[src/rtl/proc_pkg.sv]
// Shared processor definitions: instruction-register layout, opcodes,
// decoded-field struct and the fetch FSM state type.
package proc_pkg;

    localparam int IW = 32;

    localparam int OPER_MSB  = 31;
    localparam int OPER_LSB  = 27;
    localparam int RDST_MSB  = 26;
    localparam int RDST_LSB  = 22;
    localparam int RSRC1_MSB = 21;
    localparam int RSRC1_LSB = 17;
    localparam int IMM_BIT   = 16;
    localparam int RSRC2_MSB = 15;
    localparam int RSRC2_LSB = 11;
    localparam int ISRC_MSB  = 15;
    localparam int ISRC_LSB  = 0;

    typedef enum logic [4:0] {
        OPC_NOP  = 5'd0,
        OPC_ADD  = 5'd1,
        OPC_SUB  = 5'd2,
        OPC_AND  = 5'd3,
        OPC_OR   = 5'd4,
        OPC_XOR  = 5'd5,
        OPC_SHL  = 5'd6,
        OPC_SHR  = 5'd7,
        OPC_LD   = 5'd8,
        OPC_ST   = 5'd9,
        OPC_BR   = 5'd10,
        OPC_HALT = 5'd11
    } opcode_e;

    localparam logic [4:0] OPC_MAX = 5'd11;

    typedef enum logic [1:0] {
        IDLE  = 2'd0,
        FETCH = 2'd1,
        WAIT  = 2'd2,
        HOLD  = 2'd3
    } fetch_state_e;

    typedef struct packed {
        logic [4:0]  oper_type;
        logic [4:0]  rdst;
        logic [4:0]  rsrc1;
        logic        imm_mode;
        logic [4:0]  rsrc2;
        logic [15:0] isrc;
    } ir_fields_t;

endpackage

[src/rtl/ir_field_decode.sv]
// Slices an instruction word into its fields and flags unknown opcodes.
// Purely combinational so the execute stage can reuse it unchanged.
module ir_field_decode
    import proc_pkg::*;
(
    input  logic [IW-1:0] ir,
    output ir_fields_t    fields,
    output logic          illegal
);

    assign fields.oper_type = ir[OPER_MSB:OPER_LSB];
    assign fields.rdst      = ir[RDST_MSB:RDST_LSB];
    assign fields.rsrc1     = ir[RSRC1_MSB:RSRC1_LSB];
    assign fields.imm_mode  = ir[IMM_BIT];
    assign fields.rsrc2     = ir[RSRC2_MSB:RSRC2_LSB];
    assign fields.isrc      = ir[ISRC_MSB:ISRC_LSB];

    assign illegal = (ir[OPER_MSB:OPER_LSB] > OPC_MAX);

endmodule

[src/rtl/instr_fetch.sv]
// Instruction fetch stage: one outstanding program-memory read at a time,
// loads the instruction register and hands it to execute with valid/ready.
module instr_fetch #(
    parameter int                ADDR_W   = 8,
    parameter int                IW       = 32,
    parameter logic [ADDR_W-1:0] RESET_PC = '0
) (
    input  logic                   clk,
    input  logic                   rst_n,
    output logic                   imem_req,
    output logic [ADDR_W-1:0]      imem_addr,
    input  logic [IW-1:0]          imem_rdata,
    input  logic                   imem_rvalid,
    output logic [IW-1:0]          ir,
    output logic                   ir_valid,
    input  logic                   ir_ready,
    output logic                   illegal_op,
    output logic [ADDR_W-1:0]      pc,
    input  logic                   branch_en,
    input  logic [ADDR_W-1:0]      branch_addr,
    input  logic                   halt,
    output proc_pkg::ir_fields_t   ir_fields,
    output proc_pkg::fetch_state_e dbg_state
);
    import proc_pkg::*;

    // Handshake: ir is transferred in a cycle where ir_valid && ir_ready at the
    // rising edge; ir/pc/ir_valid hold steady while ir_valid && !ir_ready.

    fetch_state_e      state, state_nx;
    logic [ADDR_W-1:0] fetch_pc, fetch_pc_nx;
    logic              drop, drop_nx;
    logic              load_ir;
    logic              handshake;
    logic              ir_illegal;

    assign handshake = ir_valid && ir_ready;
    assign dbg_state = state;

    always_comb begin
        state_nx    = state;
        fetch_pc_nx = fetch_pc;
        drop_nx     = drop;
        imem_req    = 1'b0;
        load_ir     = 1'b0;

        // A response owed to an abandoned request retires the drop flag.
        if (drop && imem_rvalid) begin
            drop_nx = 1'b0;
        end

        case (state)
            IDLE: begin
                if (!halt) begin
                    state_nx = FETCH;
                end
            end
            FETCH: begin
                // Never issue while the abandoned request is still in flight.
                if (halt) begin
                    state_nx = IDLE;
                end else if (!drop) begin
                    imem_req = 1'b1;
                    state_nx = WAIT;
                end
            end
            WAIT: begin
                if (imem_rvalid) begin
                    load_ir     = 1'b1;
                    fetch_pc_nx = fetch_pc + ADDR_W'(1);
                    state_nx    = HOLD;
                end
            end
            HOLD: begin
                if (handshake) begin
                    state_nx = halt ? IDLE : FETCH;
                end
            end
            default: begin
                state_nx = IDLE;
            end
        endcase

        if (branch_en) begin
            load_ir     = 1'b0;
            fetch_pc_nx = branch_addr;
            state_nx    = halt ? IDLE : FETCH;
            // A request left unanswered by the redirect must be swallowed later.
            if ((state == WAIT && !imem_rvalid) || imem_req) begin
                drop_nx = 1'b1;
            end
        end
    end

    always_ff @(posedge clk or negedge rst_n) begin
        if (!rst_n) begin
            state    <= IDLE;
            fetch_pc <= RESET_PC;
            drop     <= 1'b0;
            ir       <= '0;
            ir_valid <= 1'b0;
            pc       <= '0;
        end else begin
            state    <= state_nx;
            fetch_pc <= fetch_pc_nx;
            drop     <= drop_nx;
            if (load_ir) begin
                ir       <= imem_rdata;
                pc       <= fetch_pc;
                ir_valid <= 1'b1;
            end else if (handshake || branch_en) begin
                ir_valid <= 1'b0;
            end
        end
    end

    assign imem_addr = imem_req ? fetch_pc : '0;

    ir_field_decode u_decode (
        .ir      (ir[proc_pkg::IW-1:0]),
        .fields  (ir_fields),
        .illegal (ir_illegal)
    );

    assign illegal_op = ir_valid && ir_illegal;

endmodule

[config.mk]
export PLATFORM = ihp-sg13g2
export DESIGN_NAME = instr_fetch
export DESIGN_NICKNAME = d
export VERILOG_FILES = /design/src/rtl/proc_pkg.sv /design/src/rtl/ir_field_decode.sv /design/src/rtl/instr_fetch.sv
export SDC_FILE = /design/constraint.sdc
export NUM_CORES = 1
export LEC_CHECK = 0
export ABC_AREA = 1
export BUFFER_PORTS_ARGS = -buffer_cell sg13g2_buf_2
export CORE_ASPECT_RATIO = 0.8
export CORE_UTILIZATION = 42
export DETAILED_ROUTE_END_ITERATION = 16
export PLACE_DENSITY = 0.76
export RECOVER_POWER = 50
export SYNTH_ARGS = -nofsm -noshare
export SYNTH_HDL_FRONTEND = slang
export SYNTH_SLANG_ARGS = --single-unit
[constraint.sdc]
create_clock -name clk -period 0.88 [get_ports clk]
set_input_delay 0.044 -clock clk [delete_from_list [all_inputs] [get_ports clk]]
set_output_delay 0.044 -clock clk [all_outputs]
set_load 0.05 [all_outputs]
==> metrics.md <==
| Metric | Value |
|---|---|
| Final weighted congestion of routability-driven global placement | `0.538` |
| Slack of the worst reg-to-reg path | `-0.12 ns` |
| Area added between synthesis and finish | `54.3%` |
| Transition time at the pin with the least slew margin | `0.243 ns` |
| Overall Power | `between 0.01 and 0.015 W` |
| Clock-pin transition on the worst setup and hold timing paths | `0.05 ns` |
| Insertion delay of the later-clocked pin in the worst-skew pair | `about 0.23 ns` |
| Initial standard-cell utilization of the core | `between 40% and 50%` |
| Metal4 routed WL | `74 um` |
| Fmax | `~1000 MHz` |
| Pin count of the biggest net entering global routing | `9` |
| First-pass GRT wire length | `about 16000 um` |
| Layout Nets | `464` |
| Die X-Extent | `149 um` |
| Tap cell instance count | `0` |
| Placeable core area | `0.00989 mm^2` |
| Antenna cells | `0` |
| Final number of max-transition violations | `0` |
| Final instance count without filler cells | `423` |
| Clock net sink count | `52` |
| Initial antenna violation count | `0` |
| Setup repair after global routing missed its margin | `true` |
| Areal power density over the cells | `roughly 1800 mW/mm^2` |
| Number of DRC violations after detailed routing | `0` |
| CP startpoint kind | `flop` |
| Number of routed nets with antenna violations | `0` |
| Violated checks | `negative setup slack` |
| Number of port buffers | `roughly 140` |
| # H-tree levels | `3` |
| Number of clock buffers inserted by TritonCTS | `9` |
| Sequential area share after synthesis | `between 50% and 60%` |
| Gate count of the mapped netlist | `234` |
| Metal4 track utilization from global routing | `0%` |
| Wirelength per Cell | `27.0 um` |
| Cell area after layout | `0.00677 mm^2` |
| Tightest Hold Check Type | `primary input to flop` |
| Number of global-route vias before repair | `2218` |
| Total detailed-routing wirelength | `about 11000 um` |
| Summed instance area of the synthesized netlist | `0.00439 mm^2` |
| Cells after DPL | `360` |
| Number of buffers on the longest clock path | `2` |
| Required time at the endpoint of the critical path | `0.99 ns` |
| Detailed placer's ending HPWL | `8260 um` |
| Fin worst setup slack | `-0.118 ns` |
| Crit end category | `flop` |
| Via count | `2144` |
| Most used routing layer | `Metal2` |
| GR Overflow Total | `0` |
| Overall Global Routing Usage | `under 10%` |
| Fraction of final layout cells with drive strength greater than 1 | `41.4%` |
| Number of endpoints failing setup at the final stage | `57` |
| Min Clock Period, post-route | `0.998 ns` |
| Synth Warn # | `1` |
| Largest driver fanout on the critical path | `7` |
| Post-route setup TNS | `-3.59 ns` |
| Die boundary height | `approximately 130 um` |
| Metal2 track utilization from global routing | `18.7%` |
| Metal3 WL | `4810 um` |
| Period Utilization, post-route | `113%` |
| Via-per-instance ratio | `5.07` |
| Critical Setup Path Class | `flop to flop` |
| Number of distinct standard cells referenced by the synthesized netlist | `24` |
| Metal3 Use GR | `12.4%` |
| Full die area | `0.0189 mm^2` |
| First-pass iteration count of the detailed router | `4` |
| Max VDD drop | `0.0213 V` |
| Cell leakage power | `255 nW` |
| Number of top-level pins | `about 140` |
| Hold Vio Cnt, Final | `0` |
| TritonCTS clock tree | `built` |
| Worst-case clock skew | `0.00784 ns` |
| Standard cell area after detailed placement | `roughly 0.0056 mm^2` |
| Avg Synthesized Cell Area | `18.7 um^2` |
| Number of placement rows | `23` |
| Wire length on Metal2 | `~6600 um` |
| Net count after synthesis | `280` |
| Total of max-cap violations | `0` |
| Pins over their fanout limit | `0` |
| Starting DRT DRC Count | `130` |
| Count of state elements after synthesis | `52` |
| Max transition margin | `between 90 and 100%` |
| Minimum setup slack after placement | `-0.0264 ns` |
| Worst path arrival time | `1.10 ns` |
| Root buffer cell | `buf_4` |
| Run status | `complete, but fails checks` |
==> sequential cells by signal, summed over array words and instances, names as in the netlist <==
signal and cells:
dbg_state 2, drop 1, fetch_pc 8, ir 32
ir_valid 1, pc 8
==> cell families (layout without fill, tap and decap cells) <==
group / count (synthesis) / count (layout) / synth area share, %
flip-flops: 52 / 52 / 58.1
buffers and inverters: 59 / 248 / 10.7
XOR/XNOR: 1 / 1 / 0.331
AO/OA/AOI/OAI: 27 / 27 / 5.95
AND/OR/NAND/NOR: 63 / 63 / 11.7
multiplexers: 32 / 32 / 13.2
==> routing by layer <==
metal,vias to the layer above,part of all wire [%]
Metal5,-,0
Metal4,0,0.65
Metal3,22,42
Metal2,964,57
Metal1,1158,-
==> through the flow <==
step / hold slack [ns] / utilization [%]
2_1_floorplan: 0.118 / -
3_3_place_gp: 0.196 / 56.8
3_5_place_dp: 0.207 / 56.8
4_1_cts: 0.00196 / 65.2
5_1_grt: 0.00542 / 68.4
6_report: 0.0267 / 68.4
==> cells in the mapped netlist, drive strengths merged <==
cell type | n | area, um^2
nand2b | 1 | 9.07
and2 | 1 | 9.07
mux2 | 32 | 581
xnor2 | 1 | 14.5
inv | 15 | 83.5
nand3b | 2 | 25.4
dfrbpq | 52 | 2550
o21ai | 15 | 136
nand4 | 1 | 10.9
nor2b | 5 | 45.4
nand2 | 27 | 196
buf | 44 | 385
nand3 | 8 | 72.6
a22oi | 5 | 54.2
nor3 | 2 | 25.4
a21o | 2 | 25.4
nor2 | 16 | 120
a21oi | 5 | 45.4
==> report_power, final <==
part / internal, W / switching, W
sequential: 0.00458 / 0.000471
clock: 0.000429 / 0.000503
combinational: 0.00184 / 0.00421
==> layout make-up <==
| class | count | area [um^2] |
|---|---|---|
| clock inverters | 4 | 21.8 |
| clock buffers | 12 | 152 |
| fillers | 487 | 3120 |
| multi-input cells | 123 | 1450 |
| inverters | 15 | 109 |
| flip-flops and latches | 52 | 2550 |
| repair buffers | 217 | 2490 |
==> cell usage in the layout (no fill, tap or decap), types with 12 or more instances in the layout <==
| master | count |
|---|---|
| nor2_2 | 12 |
| dlygate4sd3_1 | 36 |
| inv_1 | 14 |
| buf_4 | 12 |
| nand2_1 | 24 |
| mux2_1 | 32 |
| buf_1 | 47 |
| o21ai_1 | 15 |
| buf_2 | 115 |
| buf_8 | 17 |
| dfrbpq_1 | 50 |
==> worst paths after layout <==
check,cells after the start,startpoint,end
max,8,dbg_state[0],pc[5]
min,3,branch_addr[2],fetch_pc[2]
max reg2reg,8,dbg_state[0],pc[5]
min reg2reg,2,pc[4],pc[4]
max in group asynchronous,3,rst_n,fetch_pc[0]
min in group asynchronous,1,rst_n,ir[11]
==> worst max-delay path, cell delays in order, from the launching register on <==
cell and delay [ns]:
dfrbpq_2 0.20, buf_2 0.08, nor2_2 0.06, nand3_1 0.13, buf_8 0.14, buf_8 0.08, buf_8 0.07, nand2_1 0.05
o21ai_1 0.07
==> repair_timing <==
item / in CTS / in global routing
resized for setup: 36 / 18
hold buffers: 22 / 14
setup buffers: 7 / 4
endpoints found under the hold margin: 22 / 14
pin swaps: 6 / 13
endpoints found under the setup margin: 22 / 62
Note: power is estimated with default switching activity, not from simulation.
